==> src/rtl/sprite_pkg.sv <==
// Shared sprite command types and host-protocol constants for the sprite draw queue.
package sprite_pkg;

    typedef struct packed {
        logic [7:0]  id;
        logic [15:0] x;
        logic [15:0] y;
        logic [7:0]  scale;
    } sprite_cmd_t;

    // Payload bytes following the header; also documented in the host firmware protocol.
    localparam int         SPRITE_CMD_BYTES  = 6;
    localparam logic [7:0] SPRITE_CMD_HEADER = 8'hA5;

    typedef enum logic {
        ST_HUNT    = 1'b0,
        ST_COLLECT = 1'b1
    } feeder_state_t;

endpackage

==> src/rtl/sprite_cmd_fifo.sv <==
// Show-ahead FIFO of sprite commands: head is mem[rd_ptr] whenever not empty, zero otherwise.
module sprite_cmd_fifo
    import sprite_pkg::*;
#(
    parameter int DEPTH = 64
) (
    input  logic                   clock,
    input  logic                   fb_resetting,
    input  logic                   push,
    input  sprite_cmd_t            push_data,
    input  logic                   pop,
    output sprite_cmd_t            head,
    output logic                   empty,
    output logic                   full,
    output logic [$clog2(DEPTH):0] count
);

    localparam int AW = $clog2(DEPTH);
    localparam int CW = AW + 1;

    logic [AW-1:0] rd_ptr_q, rd_ptr_d;
    logic [AW-1:0] wr_ptr_q, wr_ptr_d;
    logic [CW-1:0] count_q, count_d;
    sprite_cmd_t   mem_q [DEPTH];
    logic          do_push;
    logic          do_pop;

    assign empty = (count_q == '0);
    assign full  = (count_q == CW'(DEPTH));
    assign count = count_q;
    // Zero the head while empty so the outputs are defined right after a flush.
    assign head  = empty ? '0 : mem_q[rd_ptr_q];

    always_comb begin
        do_pop   = pop && !empty;
        do_push  = push && (!full || do_pop);
        rd_ptr_d = rd_ptr_q;
        wr_ptr_d = wr_ptr_q;
        count_d  = count_q;
        if (do_pop) begin
            rd_ptr_d = rd_ptr_q + AW'(1);
        end
        if (do_push) begin
            wr_ptr_d = wr_ptr_q + AW'(1);
        end
        case ({do_push, do_pop})
            2'b10:   count_d = count_q + CW'(1);
            2'b01:   count_d = count_q - CW'(1);
            default: count_d = count_q;
        endcase
    end

    always_ff @(posedge clock or posedge fb_resetting) begin
        if (fb_resetting) begin
            rd_ptr_q <= '0;
            wr_ptr_q <= '0;
            count_q  <= '0;
        end else begin
            rd_ptr_q <= rd_ptr_d;
            wr_ptr_q <= wr_ptr_d;
            count_q  <= count_d;
        end
    end

    always_ff @(posedge clock) begin
        if (do_push) begin
            mem_q[wr_ptr_q] <= push_data;
        end
    end

endmodule

==> src/rtl/sprite_queue_feeder.sv <==
// Assembles 7-byte sprite commands from the host byte stream and queues them for the renderers.
module sprite_queue_feeder
    import sprite_pkg::*;
#(
    parameter int         DEPTH  = 64,
    parameter logic [7:0] HEADER = SPRITE_CMD_HEADER
) (
    input  logic                   clock,
    input  logic                   fb_resetting,
    input  logic                   in_valid,
    input  logic [7:0]             in_data,
    output logic                   in_ready,
    input  logic                   sprite_queue_dequeue,
    output logic                   sprite_queue_is_empty,
    output logic [7:0]             sprite_queue_sprite_id,
    output logic [15:0]            sprite_queue_sprite_x,
    output logic [15:0]            sprite_queue_sprite_y,
    output logic [7:0]             sprite_queue_sprite_scale,
    output logic [$clog2(DEPTH):0] queue_count,
    output logic                   underflow,
    output logic [7:0]             frame_err_cnt
);

    localparam int BUF_W = $bits(sprite_cmd_t) - 8;

    feeder_state_t state_q, state_d;
    logic [2:0]       byte_idx_q, byte_idx_d;
    logic [BUF_W-1:0] field_buf_q, field_buf_d;
    logic             underflow_q, underflow_d;
    logic [7:0]       frame_err_cnt_q, frame_err_cnt_d;

    logic        accept;
    logic        last_byte;
    logic        fifo_push;
    logic        fifo_full;
    logic        fifo_empty;
    sprite_cmd_t push_cmd;
    sprite_cmd_t fifo_head;

    assign last_byte = (state_q == ST_COLLECT) && (byte_idx_q == 3'(SPRITE_CMD_BYTES - 1));
    assign accept    = in_valid && in_ready;

    always_ff @(posedge clock or posedge fb_resetting) begin
        if (fb_resetting) begin
            state_q         <= ST_HUNT;
            byte_idx_q      <= '0;
            field_buf_q     <= '0;
            underflow_q     <= 1'b0;
            frame_err_cnt_q <= '0;
        end else begin
            state_q         <= state_d;
            byte_idx_q      <= byte_idx_d;
            field_buf_q     <= field_buf_d;
            underflow_q     <= underflow_d;
            frame_err_cnt_q <= frame_err_cnt_d;
        end
    end

    // Inside COLLECT every byte is payload, including one equal to HEADER.
    always_comb begin
        state_d     = state_q;
        byte_idx_d  = byte_idx_q;
        field_buf_d = field_buf_q;
        if (accept) begin
            case (state_q)
                ST_HUNT: begin
                    if (in_data == HEADER) begin
                        state_d    = ST_COLLECT;
                        byte_idx_d = '0;
                    end
                end
                ST_COLLECT: begin
                    field_buf_d = {field_buf_q[BUF_W-9:0], in_data};
                    if (last_byte) begin
                        state_d    = ST_HUNT;
                        byte_idx_d = '0;
                    end else begin
                        byte_idx_d = byte_idx_q + 3'd1;
                    end
                end
                default: state_d = ST_HUNT;
            endcase
        end
    end

    // Only the final byte stalls, and only on a registered full flag.
    always_comb begin
        in_ready  = !(last_byte && fifo_full);
        fifo_push = accept && last_byte;
        push_cmd  = {field_buf_q, in_data};
    end

    always_comb begin
        underflow_d     = underflow_q || (sprite_queue_dequeue && fifo_empty);
        frame_err_cnt_d = frame_err_cnt_q;
        if (accept && (state_q == ST_HUNT) && (in_data != HEADER) && (frame_err_cnt_q != 8'hFF)) begin
            frame_err_cnt_d = frame_err_cnt_q + 8'd1;
        end
    end

    sprite_cmd_fifo #(
        .DEPTH (DEPTH)
    ) u_fifo (
        .clock        (clock),
        .fb_resetting (fb_resetting),
        .push         (fifo_push),
        .push_data    (push_cmd),
        .pop          (sprite_queue_dequeue),
        .head         (fifo_head),
        .empty        (fifo_empty),
        .full         (fifo_full),
        .count        (queue_count)
    );

    assign sprite_queue_is_empty     = fifo_empty;
    assign sprite_queue_sprite_id    = fifo_head.id;
    assign sprite_queue_sprite_x     = fifo_head.x;
    assign sprite_queue_sprite_y     = fifo_head.y;
    assign sprite_queue_sprite_scale = fifo_head.scale;
    assign underflow                 = underflow_q;
    assign frame_err_cnt             = frame_err_cnt_q;

endmodule

==> config.mk <==
export PLATFORM = asap7
export DESIGN_NAME = sprite_queue_feeder
export DESIGN_NICKNAME = d
export VERILOG_FILES = /design/src/rtl/sprite_pkg.sv /design/src/rtl/sprite_cmd_fifo.sv /design/src/rtl/sprite_queue_feeder.sv
export SDC_FILE = /design/constraint.sdc
export NUM_CORES = 2
export LEC_CHECK = 0
export ABC_AREA = 1
export BUFFER_PORTS_ARGS = -buffer_cell BUFx4_ASAP7_75t_R
export CAP_MARGIN = 20
export CORE_MARGIN = 1
export CORE_UTILIZATION = 25
export CORNER = TC
export DETAILED_ROUTE_END_ITERATION = 10
export GPL_TIMING_DRIVEN = 0
export SLEW_MARGIN = 20
export SYNTH_ARGS = -nofsm -noshare
export SYNTH_HDL_FRONTEND = slang
export SYNTH_SLANG_ARGS = --single-unit
==> constraint.sdc <==
# times in ps, capacitances in fF
create_clock -name clock -period 510 [get_ports clock]
set_clock_uncertainty 5 [all_clocks]
set_input_delay 102 -clock clock [delete_from_list [all_inputs] [get_ports clock]]
set_output_delay 102 -clock clock [all_outputs]
set_load 0.5 [all_outputs]
==> asap7_excerpts/config.mk <==
# Some lines of asap7/config.mk
# A value set with ?= is a default, which the design's own settings replace.
export DONT_USE_CELLS          = *x1p*_ASAP7* *xp*_ASAP7*
export DONT_USE_CELLS          += SDF* ICG*
export PLACE_DENSITY ?= 0.60
export MIN_ROUTING_LAYER       ?= M2
export MIN_CLK_ROUTING_LAYER   ?= M4
export MAX_ROUTING_LAYER       ?= M7
==> asap7_excerpts/tech.lef <==
# Some lines of asap7/lef/asap7_tech_1x_201209.lef
LAYER M2
  TYPE ROUTING ;
  DIRECTION HORIZONTAL ;
  WIDTH 0.018 ;
  PITCH 0.045 0.036 ;
END M2
LAYER M3
  TYPE ROUTING ;
  DIRECTION VERTICAL ;
  PITCH 0.036 ;
  WIDTH 0.018 ;
END M3
LAYER M4
  TYPE ROUTING ;
  DIRECTION HORIZONTAL ;
  PITCH 0.048 ;
  WIDTH 0.024 ;
END M4
LAYER M5
  TYPE ROUTING ;
  DIRECTION VERTICAL ;
  PITCH 0.048 ;
  WIDTH 0.024 ;
END M5
LAYER M6
  TYPE ROUTING ;
  DIRECTION HORIZONTAL ;
  PITCH 0.064 ;
  WIDTH 0.032 ;
END M6
LAYER M7
  TYPE ROUTING ;
  DIRECTION VERTICAL ;
  PITCH 0.064 ;
  WIDTH 0.032 ;
  TYPE ROUTING ;
  DIRECTION VERTICAL ;
END M7
# Some lines of asap7/lef/asap7sc7p5t_28_R_1x_220121a.lef
SITE asap7sc7p5t
  CLASS CORE ;
  SIZE 0.054 BY 0.270 ;
END asap7sc7p5t
==> asap7_excerpts/setRC.tcl <==
# Some lines of asap7/setRC.tcl
# Resistance in kohm and capacitance in fF, per um of wire. Final timing uses extracted values instead.
set_layer_rc -layer M2 -resistance 4.62311E-02 -capacitance 1.84542E-01
set_layer_rc -layer M3 -resistance 3.63251E-02 -capacitance 1.53955E-01
set_layer_rc -layer M4 -resistance 2.03083E-02 -capacitance 1.89434E-01
set_layer_rc -layer M5 -resistance 1.93005E-02 -capacitance 1.71593E-01
set_layer_rc -layer M6 -resistance 1.18619E-02 -capacitance 1.76146E-01
set_layer_rc -layer M7 -resistance 1.25311E-02 -capacitance 1.47030E-01
set_wire_rc -signal -resistance 3.23151E-02 -capacitance 1.73323E-01
set_wire_rc -clock -resistance 5.13971E-02 -capacitance 1.44549E-01
==> asap7_excerpts/cells.lib <==
/* Excerpt of the cell library that the flow read, with its values unchanged. Cells: for some kinds
   of gate, the type with the most total area after synthesis. Some cells of the worst setup path
   after layout are included. Some of that path's arcs have their delay table, with only the index
   points near the path's slews and loads. Further tables are examples, with their first few index
   points only. All files have the units and conditions of the first. Everything else is left out.
   */
/* asap7/lib/NLDM/asap7sc7p5t_AO_RVT_TT_nldm_211120.lib.gz */
library (asap7sc7p5t_AO_RVT_TT_nldm_211120) {
  delay_model : table_lookup;
  capacitive_load_unit (1,ff);
  leakage_power_unit : "1pW";
  time_unit : "1ps";
  voltage_unit : "1V";
  input_threshold_pct_fall : 50;
  input_threshold_pct_rise : 50;
  nom_temperature : 25;
  nom_voltage : 0.7;
  output_threshold_pct_fall : 50;
  output_threshold_pct_rise : 50;
  slew_lower_threshold_pct_fall : 10;
  slew_lower_threshold_pct_rise : 10;
  slew_upper_threshold_pct_fall : 90;
  slew_upper_threshold_pct_rise : 90;
  operating_conditions (PVT_0P7V_25C) {
    process : 1;
    temperature : 25;
    voltage : 0.7;
  }
  lu_table_template (delay_template_7x7_x1) {
    variable_1 : input_net_transition;
    variable_2 : total_output_net_capacitance;
  }
  power_lut_template (power_template_7x7_x1) {
    variable_1 : input_transition_time;
    variable_2 : total_output_net_capacitance;
  }
  cell (AO21x1_ASAP7_75t_R) {
    area : 0.08748;
    leakage_power () {
      value : 121.333;
    }
    pin (Y) {
      direction : output;
      function : "(A1 * A2) + (B)";
      internal_power () {
        related_pin : "B";
        when : "(!A1 * !A2)";
        rise_power (power_template_7x7_x1) {
          index_1 ("5, 10, 20");
          index_2 ("0.72, 1.44, 2.88");
          values ( \
            "0.101072, 0.105126, 0.108445", \
            "0.096912, 0.100737, 0.104178", \
            "0.092836, 0.0960597, 0.100402" \
          );
        }
      }
    }
    pin (A1) {
      direction : input;
      capacitance : 0.556025;
    }
    pin (A2) {
      direction : input;
      capacitance : 0.57002;
    }
    pin (B) {
      direction : input;
      capacitance : 0.570737;
    }
  }
  cell (AOI21x1_ASAP7_75t_R) {
    area : 0.11664;
    pin (Y) {
      direction : output;
      function : "(!A1 * !B) + (!A2 * !B)";
      timing () {
        related_pin : "A1";
        timing_sense : negative_unate;
        timing_type : combinational;
        cell_rise (delay_template_7x7_x1) {
          index_1 ("20, 40, 80, 160");
          index_2 ("5.76, 11.52, 23.04");
          values ( \
            "33.635, 56.0495, 100.545", \
            "38.7575, 61.2457, 105.968", \
            "48.176, 71.9546, 116.575", \
            "61.6613, 90.2957, 138.16" \
          );
        }
      }
    }
    pin (A1) {
      direction : input;
      capacitance : 1.11252;
    }
    pin (A2) {
      direction : input;
      capacitance : 0.963289;
    }
    pin (B) {
      direction : input;
      capacitance : 1.13437;
    }
  }
}
/* asap7/lib/NLDM/asap7sc7p5t_INVBUF_RVT_TT_nldm_220122.lib.gz */
library (asap7sc7p5t_INVBUF_RVT_TT_nldm_211120) {
  lu_table_template (delay_template_7x7_x1) {
    variable_1 : input_net_transition;
    variable_2 : total_output_net_capacitance;
  }
  cell (BUFx3_ASAP7_75t_R) {
    area : 0.08748;
    pin (Y) {
      direction : output;
      function : "A";
      timing () {
        related_pin : "A";
        timing_sense : positive_unate;
        timing_type : combinational;
        cell_fall (delay_template_7x7_x1) {
          index_1 ("20, 40, 80");
          index_2 ("11.52, 23.04");
          values ( \
            "34.4761, 47.1618", \
            "41.1153, 53.6814", \
            "50.3196, 63.009" \
          );
        }
      }
    }
    pin (A) {
      direction : input;
      capacitance : 0.62959;
    }
  }
  cell (BUFx4f_ASAP7_75t_R) {
    area : 0.11664;
    pin (Y) {
      direction : output;
      function : "A";
      timing () {
        related_pin : "A";
        timing_sense : positive_unate;
        timing_type : combinational;
        cell_fall (delay_template_7x7_x1) {
          index_1 ("20, 40, 80");
          index_2 ("11.52, 23.04");
          values ( \
            "31.1485, 40.7929", \
            "37.5894, 47.3104", \
            "46.4767, 56.3074" \
          );
        }
      }
    }
    pin (A) {
      direction : input;
      capacitance : 1.00419;
    }
  }
}
/* asap7/lib/NLDM/asap7sc7p5t_OA_RVT_TT_nldm_211120.lib.gz */
library (asap7sc7p5t_OA_RVT_TT_nldm_211120) {
  lu_table_template (delay_template_7x7_x1) {
    variable_1 : input_net_transition;
    variable_2 : total_output_net_capacitance;
  }
  cell (OA21x2_ASAP7_75t_R) {
    area : 0.10206;
    leakage_power () {
      value : 177.822;
    }
    pin (Y) {
      direction : output;
      function : "(A1 * B) + (A2 * B)";
    }
    pin (A1) {
      direction : input;
      capacitance : 0.554684;
    }
    pin (A2) {
      direction : input;
      capacitance : 0.584891;
    }
    pin (B) {
      direction : input;
      capacitance : 0.572654;
    }
  }
  cell (OAI21x1_ASAP7_75t_R) {
    area : 0.11664;
    pin (Y) {
      direction : output;
      function : "(!A1 * !A2) + (!B)";
      timing () {
        related_pin : "A2";
        timing_sense : negative_unate;
        timing_type : combinational;
        cell_fall (delay_template_7x7_x1) {
          index_1 ("20, 40");
          index_2 ("1.44, 2.88");
          values ( \
            "13.4981, 17.8524", \
            "16.9359, 21.9755" \
          );
        }
      }
    }
    pin (A1) {
      direction : input;
      capacitance : 1.1124;
    }
    pin (A2) {
      direction : input;
      capacitance : 0.952497;
    }
    pin (B) {
      direction : input;
      capacitance : 1.25069;
    }
  }
}
/* asap7/lib/NLDM/asap7sc7p5t_SEQ_RVT_TT_nldm_220123.lib */
library (asap7sc7p5t_SEQ_RVT_TT_nldm_220123) {
  lu_table_template (delay_template_7x7) {
    variable_1 : input_net_transition;
    variable_2 : total_output_net_capacitance;
  }
  power_lut_template (passive_power_template_7x1) {
    variable_1 : input_transition_time;
  }
  cell (DFFASRHQNx1_ASAP7_75t_R) {
    area : 0.37908;
    pin (QN) {
      direction : output;
      function : "IQN";
      timing () {
        related_pin : "CLK";
        timing_sense : non_unate;
        timing_type : rising_edge;
        cell_fall (delay_template_7x7) {
          index_1 ("10, 20");
          index_2 ("0.72, 1.44, 2.88");
          values ( \
            "54.0278, 59.8579, 68.9454", \
            "57.3852, 63.2169, 72.3062" \
          );
        }
      }
    }
    pin (CLK) {
      direction : input;
      capacitance : 0.462899;
    }
    pin (D) {
      direction : input;
      capacitance : 0.561679;
    }
    pin (RESETN) {
      direction : input;
      capacitance : 0.73979;
    }
    pin (SETN) {
      direction : input;
      capacitance : 1.07945;
    }
    ff (IQN,IQNN) {
      clear : "!SETN";
      clocked_on : "CLK";
      next_state : "!D";
      preset : "!RESETN";
    }
  }
  cell (DFFHQNx1_ASAP7_75t_R) {
    area : 0.2916;
    leakage_power () {
      value : 229.737;
    }
    pin (QN) {
      direction : output;
      function : "IQN";
    }
    pin (CLK) {
      direction : input;
      capacitance : 0.474736;
      internal_power () {
        when : "(!D * !QN)";
        fall_power (passive_power_template_7x1) {
          index_1 ("5, 10, 20");
          values ( \
            "0.573837, 0.570405, 0.564506" \
          );
        }
      }
    }
    pin (D) {
      direction : input;
      capacitance : 0.558822;
    }
    ff (IQN,IQNN) {
      clocked_on : "CLK";
      next_state : "!D";
    }
  }
}
/* asap7/lib/NLDM/asap7sc7p5t_SIMPLE_RVT_TT_nldm_211120.lib.gz */
library (asap7sc7p5t_SIMPLE_RVT_TT_nldm_211120) {
  cell (NAND2x1_ASAP7_75t_R) {
    area : 0.08748;
    leakage_power () {
      value : 91.2355;
    }
    pin (Y) {
      direction : output;
      function : "(!A) + (!B)";
    }
    pin (A) {
      direction : input;
      capacitance : 0.990183;
    }
    pin (B) {
      direction : input;
      capacitance : 0.990331;
    }
  }
}
=== Word-level counts from Yosys, hierarchy flattened ===
Memories as Yosys holds them, arrays and structs flattened.
Cells that the tools add are included.

* Bits in writable memories: 3072
* Output and inout port bits: 66
* Memories kept: 1
* Register bits: 72
* Logic and storage cells: 53
* Input bits: 12

{| class="wikitable"
|+ Memories
! memory !! depth !! bits a word !! rd ports !! clocked after memory_dff !! write ports !! line !! source
|-
| u_fifo.mem_q || 64 || 48 || 1 || 0 || 1 || sprite_cmd_fifo.sv:24 || <nowiki>sprite_cmd_t mem_q [DEPTH];</nowiki>
|}

* Bitwise logic cells: 1
* $add $sub $neg: 6
* Muxes and demuxes: 10
* Eq/ne operators: 8
* Reduce and logical (&&, ||, !) cells: 19

{| class="wikitable"
|+ Operators with widths
! cell !! count
|-
| $mux W48 || 1
|-
| $ne A8 B8 Y1 const B || 2
|-
| $pmux W7 S2 || 1
|-
| $add A6 B1 Y6 const B || 2
|-
| $logic_and A1 B1 Y1 || 10
|-
| $add A8 B1 Y8 const B || 1
|-
| $eq A8 B8 Y1 const B || 1
|-
| $add A7 B1 Y7 const B || 1
|-
| $eq A7 B7 Y1 const B || 1
|-
| $logic_not A7 Y1 || 1
|-
| $sub A7 B1 Y7 const B || 1
|-
| $mux W3 || 2
|-
| $pmux W3 S2 || 1
|-
| $mux W1 || 4
|-
| $reduce_and A2 Y1 || 2
|-
| $add A3 B1 Y3 const B || 1
|-
| $eq A3 B3 Y1 const B || 1
|-
| $logic_not A1 Y1 || 3
|-
| $eq A2 B1 Y1 const B || 1
|-
| $eq A2 B2 Y1 const B || 1
|-
| $logic_or A1 B1 Y1 || 2
|-
| $ne A2 B2 Y1 const B || 1
|-
| $pmux W1 S2 || 1
|-
| $reduce_bool A2 Y1 || 1
|-
| $not A1 Y1 || 1
|}

=== Depth between registers and ports, before layout ===
* Depth after elaboration: 9
* Depth in mapped cells: 13
* Depth with buffers taken out: 12

=== Cells and area by module ===
Synthesis repeated with hierarchy kept, for this count alone.

* Cells, all modules: 16164
* Area, all modules: 2162.870 µm²

{| class="wikitable"
|+ Modules (own cells, without submodules)
! module !! seq. area each (µm²) !! instances !! cells an instance !! area an instance (µm²)
|-
| sprite_cmd_fifo || 902.998 || 1 || 15866 || 2119.859
|-
| sprite_queue_feeder || 20.091 || 1 || 298 || 43.011
|}

=== Worst setup path after synthesis ===
Ideal clock, no wire load.

* Path type: flip-flop to output port
* Start: register u_fifo.rd_ptr_q[0]
* End: output sprite_queue_sprite_scale[0]
* Stages on the path, launching flop included: 13
* Path buffers: 4
* Data arrival time: 315.5 ps
* Path slack: 87.5 ps
* Required time: 403.0 ps
* Path through: DFFASRHQNx1 -> BUFx2 -> INVx1 -> BUFx2 -> BUFx2 -> BUFx2 -> AO21x1 -> AO21x1 -> AOI21x1 -> AOI211x1 -> OAI21x1 -> OAI21x1 -> AOI21x1

* Word-level cells in the longest chain between the ends: 2

{| class="wikitable"
|+ Ends and longest elaborated chain
! what !! line !! source
|-
| start: declaration || sprite_cmd_fifo.sv:21 || <nowiki>logic [AW-1:0] rd_ptr_q, rd_ptr_d;</nowiki>
|-
| start signal: assignment || sprite_cmd_fifo.sv:59 || <nowiki>rd_ptr_q <= rd_ptr_d;</nowiki>
|-
| $mem_v2 Z64 W48 || n/a ||
|-
| $mux W48 || sprite_cmd_fifo.sv:32 || <nowiki>assign head = empty ? '0 : mem_q[rd_ptr_q];</nowiki>
|-
| end: declaration || sprite_queue_feeder.sv:18 || <nowiki>output logic [7:0] sprite_queue_sprite_scale,</nowiki>
|}

No other way between the ends.

=== Worst setup path in the final report ===
* Start: register u_fifo.rd_ptr_q[0]
* End: output sprite_queue_sprite_scale[6]

The elaborated chain is that of the path after synthesis.

=== The excerpt's cells in the synthesized netlist ===
{| class="wikitable"
|+ Instances and area
! cell type !! count !! total area (µm²)
|-
| DFFHQNx1 || 3072 || 895.795
|-
| AO21x1 || 4371 || 382.375
|-
| OA21x2 || 2030 || 207.182
|-
| NAND2x1 || 2040 || 178.459
|-
| AOI21x1 || 382 || 44.556
|-
| DFFASRHQNx1 || 72 || 27.294
|-
| OAI21x1 || 231 || 26.944
|-
| BUFx3 || 64 || 5.599
|-
| BUFx4f || 4 || 0.467
|-
| types not in the excerpt (28) || 3863 || 331.389
|-
| total || 16129 || 2100.059
|}

=== Slew, load and delay along the final worst setup path ===
With extracted wires. A load is pins plus wire; the timer also models wire resistance, so a delay can differ from the table's value at that load.

* Path type: flip-flop to output port
* Clock arrival at the launching flip-flop: 146.0 ps

{| class="wikitable"
|+ Arcs
! cell type !! arc !! edge in and out !! wire delay to the input (ps) !! input slew (ps) !! load (fF) !! arc delay (ps)
|-
| DFFASRHQNx1 || CLK -> QN || rise -> fall || 0.0 || 17.9 || 1.28 || 61.2
|-
| BUFx6f || A -> Y || fall -> fall || 0.1 || 26.0 || 15.31 || 30.0
|-
| BUFx4f || A -> Y || fall -> fall || 3.2 || 26.2 || 15.35 || 31.8
|-
| BUFx3 || A -> Y || fall -> fall || 1.8 || 35.7 || 20.44 || 39.1
|-
| BUFx6f || A -> Y || fall -> fall || 17.9 || 78.3 || 35.72 || 47.9
|-
| AO21x1 || A1 -> Y || fall -> fall || 21.5 || 82.6 || 2.15 || 43.6
|-
| AOI21x1 || A2 -> Y || fall -> rise || 0.5 || 21.3 || 1.02 || 15.6
|-
| OAI21x1 || A2 -> Y || rise -> fall || 0.1 || 38.7 || 1.78 || 17.8
|-
| AOI21x1 || A2 -> Y || fall -> rise || 0.3 || 33.9 || 5.59 || 36.5
|-
| OAI21x1 || A1 -> Y || rise -> fall || 1.4 || 68.6 || 5.21 || 32.9
|-
| AOI21x1 || A1 -> Y || fall -> rise || 2.6 || 59.9 || 9.12 || 55.0
|-
| BUFx4f || A -> Y || rise -> rise || 4.8 || 123.2 || 0.69 || 35.8
|}

* Data arrival time: 647.2 ps
* Required time: 403.0 ps
* Path slack: -244.2 ps

==> impl_results.md <==
- Root buf cell: BUFx24
- M4 WL post-DR: 32600 um
- Final worst slack: -244 ps
- Clock buffer count from CTS: 172
- HP Class: in2async
- Core area: 8380 um2
- Syn-to-layout area delta: 9.25%
- Worst EP arrival: 647 ps
- Synth Warn #: 1
- Class of the most critical setup path: reg2out
- Via count: 205000
- Row count: 339
- Gr usage total: 17.8%
- Worst-path clk slew: 18 ps
- Util after Layout: 27.4%
- Max Freq: 1330 MHz
- Clock share of power: 19.3%
- Routed wire per std cell: 7.76 um
- Largest net degree at the start of global routing: 29
- Initial DRC count: 6464
- Slew Limit Fails: 0
- M3 WL: 52400 um
- CTS Sinks: 3144
- WP data required: 403 ps
- Critical Path, Cell by Cell: BUFx6f, BUFx4f, BUFx3, BUFx6f, AO21x1, AOI21x1, OAI21x1, AOI21x1, OAI21x1, AOI21x1, BUFx4f
- IO buf count: 77
- Critical path launch point type: flip-flop
- Worst-margin pin slew: 281 ps
- Sequential share of the synthesized area: 44.0%
- Avg Inst Size Synth: 0.130 um2
- Final Wtd Congestion: 0.855
- Die Span X: 93.7 um
- Die H: 93.7 um
- ANT cells: 0
- Synth Instances: 16100
- Period utilization: 148%
- PwrDens: 15800 nW/um2
- Part of the power in registers: 21.0%
- FFs w/ async S/R, synth: 2.29%
- R2r startpoint: u_fifo.count[0]$_DFFE_PP0P_
- Setup Viol. Count Final: 1973
- Max-cap viol count: 0
- Failing checks: negative setup slack
- Setup TNS: -74599 ps
- Vias in the first global route: 143000
- Final hold viol count: 0
- CTS Buffer Depth: 4
- Total global routing overflow: 0
- Post-synthesis register bit count: 3144
- Starting Density: 25.1%
- Cell Area, Synth: 2100 um2
- Die area: 8770 um2
- Pre-antenna DRT Iters: 6
- First-pass GRT wire length: 163000 um
- Logic pwr share: 59.7%
- Antenna Violating Nets Remaining: 0
- CP startpoint: u_fifo.rd_ptr_q[0]$_DFFE_PP0P_
- Most frequent cells in the layout: 4338 x AO21x1, 3072 x DFFHQNx1, 2033 x NAND2x1
- Post-route minimum period: 754 ps
- Internal power: 0.0177 W
- Most common cell after layout, fill and taps aside: AO21x1
- Status: complete, but fails checks
- Share of cells above drive strength 1: 28.1%
- Synth unique cells: 37
- Worst-Skew Late Latency: 159 ps
- M2 WL: 33000 um
- Max VDD drop: 11.0 mV
- CTS tree: done
- Slowest-stage cell, CP: DFFASRHQNx1
- Slew headroom: 12.2%
- I/O pin cnt: 78
- Post-DP HPWL: 96400 um
- Setup repair after global routing missed its margin: yes
- Fillers: 35600
- DR DRC count: 0
- Net count, final: 16500
- Leakage: 2230 nW
- CP most frequent cell: AOI21x1
- CP Capture Type: output pin
- Vias per std cell: 11.5
- Sw Ratio: 51.0%
- Drt total wl: 138000 um
- H-tree levels: 4
- Sw Pwr: 0.0184 W
- Slowest stage delay, CP: 61 ps
- Dominant synthesized flop cell: DFFHQNx1
- Worst-path fanout max: 10
-- flip-flops by register name, summed over array words and instances, names as in the netlist --
| name | flops |
|---|---|
| underflow | 1 |
| frame_err_cnt | 8 |
| u_fifo.rd_ptr_q | 6 |
| u_fifo.count | 7 |
| u_fifo.mem_q | 3072 |
| u_fifo.wr_ptr_q | 6 |
| field_buf_q | 40 |
| state_q | 1 |
| byte_idx_q | 3 |
-- logic make-up (layout without fill, tap and decap cells) --
kind of cell             count (synthesis)  after routing  share of synthesized area [%]
adder cells (fa/ha/maj)                  1              1                        0.00972
AO/OA/AOI/OAI                         7244           7244                           33.2
flip-flops                            3144           3144                           44.0
other                                    1             72                        0.00208
AND/OR/NAND/NOR                       3951           3951                           16.5
XOR/XNOR                                23             23                          0.176
buffers and inverters                 1765           2223                           6.12
-- metal layers --
layer,track usage [%],part of all wire [%]
M6,3.04,3.0
M3,29.0,38
M7,0.577,0.54
M5,11.5,11
M4,16.9,24
M2,29.9,24
-- area by class of cell --
class / count / area [um2] / share of cell area, %
Multi-Input combinational cell: 11200 / 1050 / 45.8
Buffer: 1668 / 162 / 7.07
Inverter: 96 / 4.58 / 0.200
Clock buffer: 266 / 90.9 / 3.96
Sequential cell: 3144 / 923 / 40.2
Timing Repair Buffer: 149 / 17.1 / 0.746
Tie cell: 72 / 3.15 / 0.137
Tap cell: 1189 / 34.7 / 1.51
Clock inverter: 44 / 7.32 / 0.319
-- metrics by stage --
step	hold WS (ps)	cell area [um2]	setup WS [ps]	power (W)	std cells
after global routing	22.0	2290	-213	0.0347	17800
after floorplan	57.9	2100	87.5	0.0175	16200
after detailed placement	59.0	2150	-202	0.0260	17500
after global placement	59.1	2150	-204	0.0260	17500
final	20.7	2290	-244	0.0362	17800
after CTS	4.10	2280	-207	0.0335	17800
-- power by group through the flow --
| stage | sequential (W) | combinational [W] | clock, W |
|---|---|---|---|
| after global placement | 0.00784 | 0.0182 | 0 |
| after global routing | 0.00758 | 0.0201 | 0.00700 |
| final | 0.00758 | 0.0216 | 0.00699 |
| after detailed placement | 0.00784 | 0.0182 | 0 |
| after CTS | 0.00761 | 0.0191 | 0.00679 |
| after floorplan | 0.00782 | 0.00963 | 0 |
-- what timing repair did --
| item | in CTS | in global routing |
|---|---|---|
| endpoints found under the setup margin | 1064 | 1957 |
| hold buffers | 8 | 0 |
| setup buffers | 28 | 22 |
| pin swaps | 104 | 134 |
| cloned | 4 | 7 |
| gates resized for setup | 1414 | 346 |
| hold endpoints to repair | 24 | 0 |
-- synth_stat cells, types with 10 or more instances --
master       number  share of area (%)
NOR2x1         1442                6.0
BUFx5            11              0.061
BUFx2          1573                5.5
XOR2x2           23               0.18
OA21x2         2030                9.9
BUFx6f           10              0.069
DFFHQNx1       3072                 43
OAI21x1         231                1.3
DFFASRHQNx1      72                1.3
AOI21x1         382                2.1
NAND2x1        2040                8.5
AO21x1         4371                 18
OR2x2            61               0.25
BUFx3            64               0.27
AND3x1           45               0.19
AOI211x1         90               0.75
OAI22x1         135               0.94
NAND2x2          11              0.076
AND2x2          336                1.4
INVx1            93               0.19
-- final timing paths --
check | end | slack, ps | cells past startpoint
worst min register to register | u_fifo.mem_q[6][11]$_DFFE_PP_ | 60 | 2
worst max-delay path | sprite_queue_sprite_scale[6] | -244 | 11
worst max register to register | u_fifo.mem_q[3][40]$_DFFE_PP_ | -92 | 11
worst min-delay path | field_buf_q[38]$_DFFE_PP0P_ | 21 | 5
max in group asynchronous | u_fifo.wr_ptr_q[5]$_DFFE_PP0P_ | 388 | 6
min in group clock | u_fifo.mem_q[50][3]$_DFFE_PP_ | 22 | 3
-- worst max-delay path, delay by kind of cell (launching register included) --
| kind | cells | cell delay (ps) |
|---|---|---|
| flip-flops | 1 | 61 |
| AO/OA/AOI/OAI | 6 | 201 |
| buffers and inverters | 5 | 185 |
Note: power is estimated with default switching activity, not from simulation.
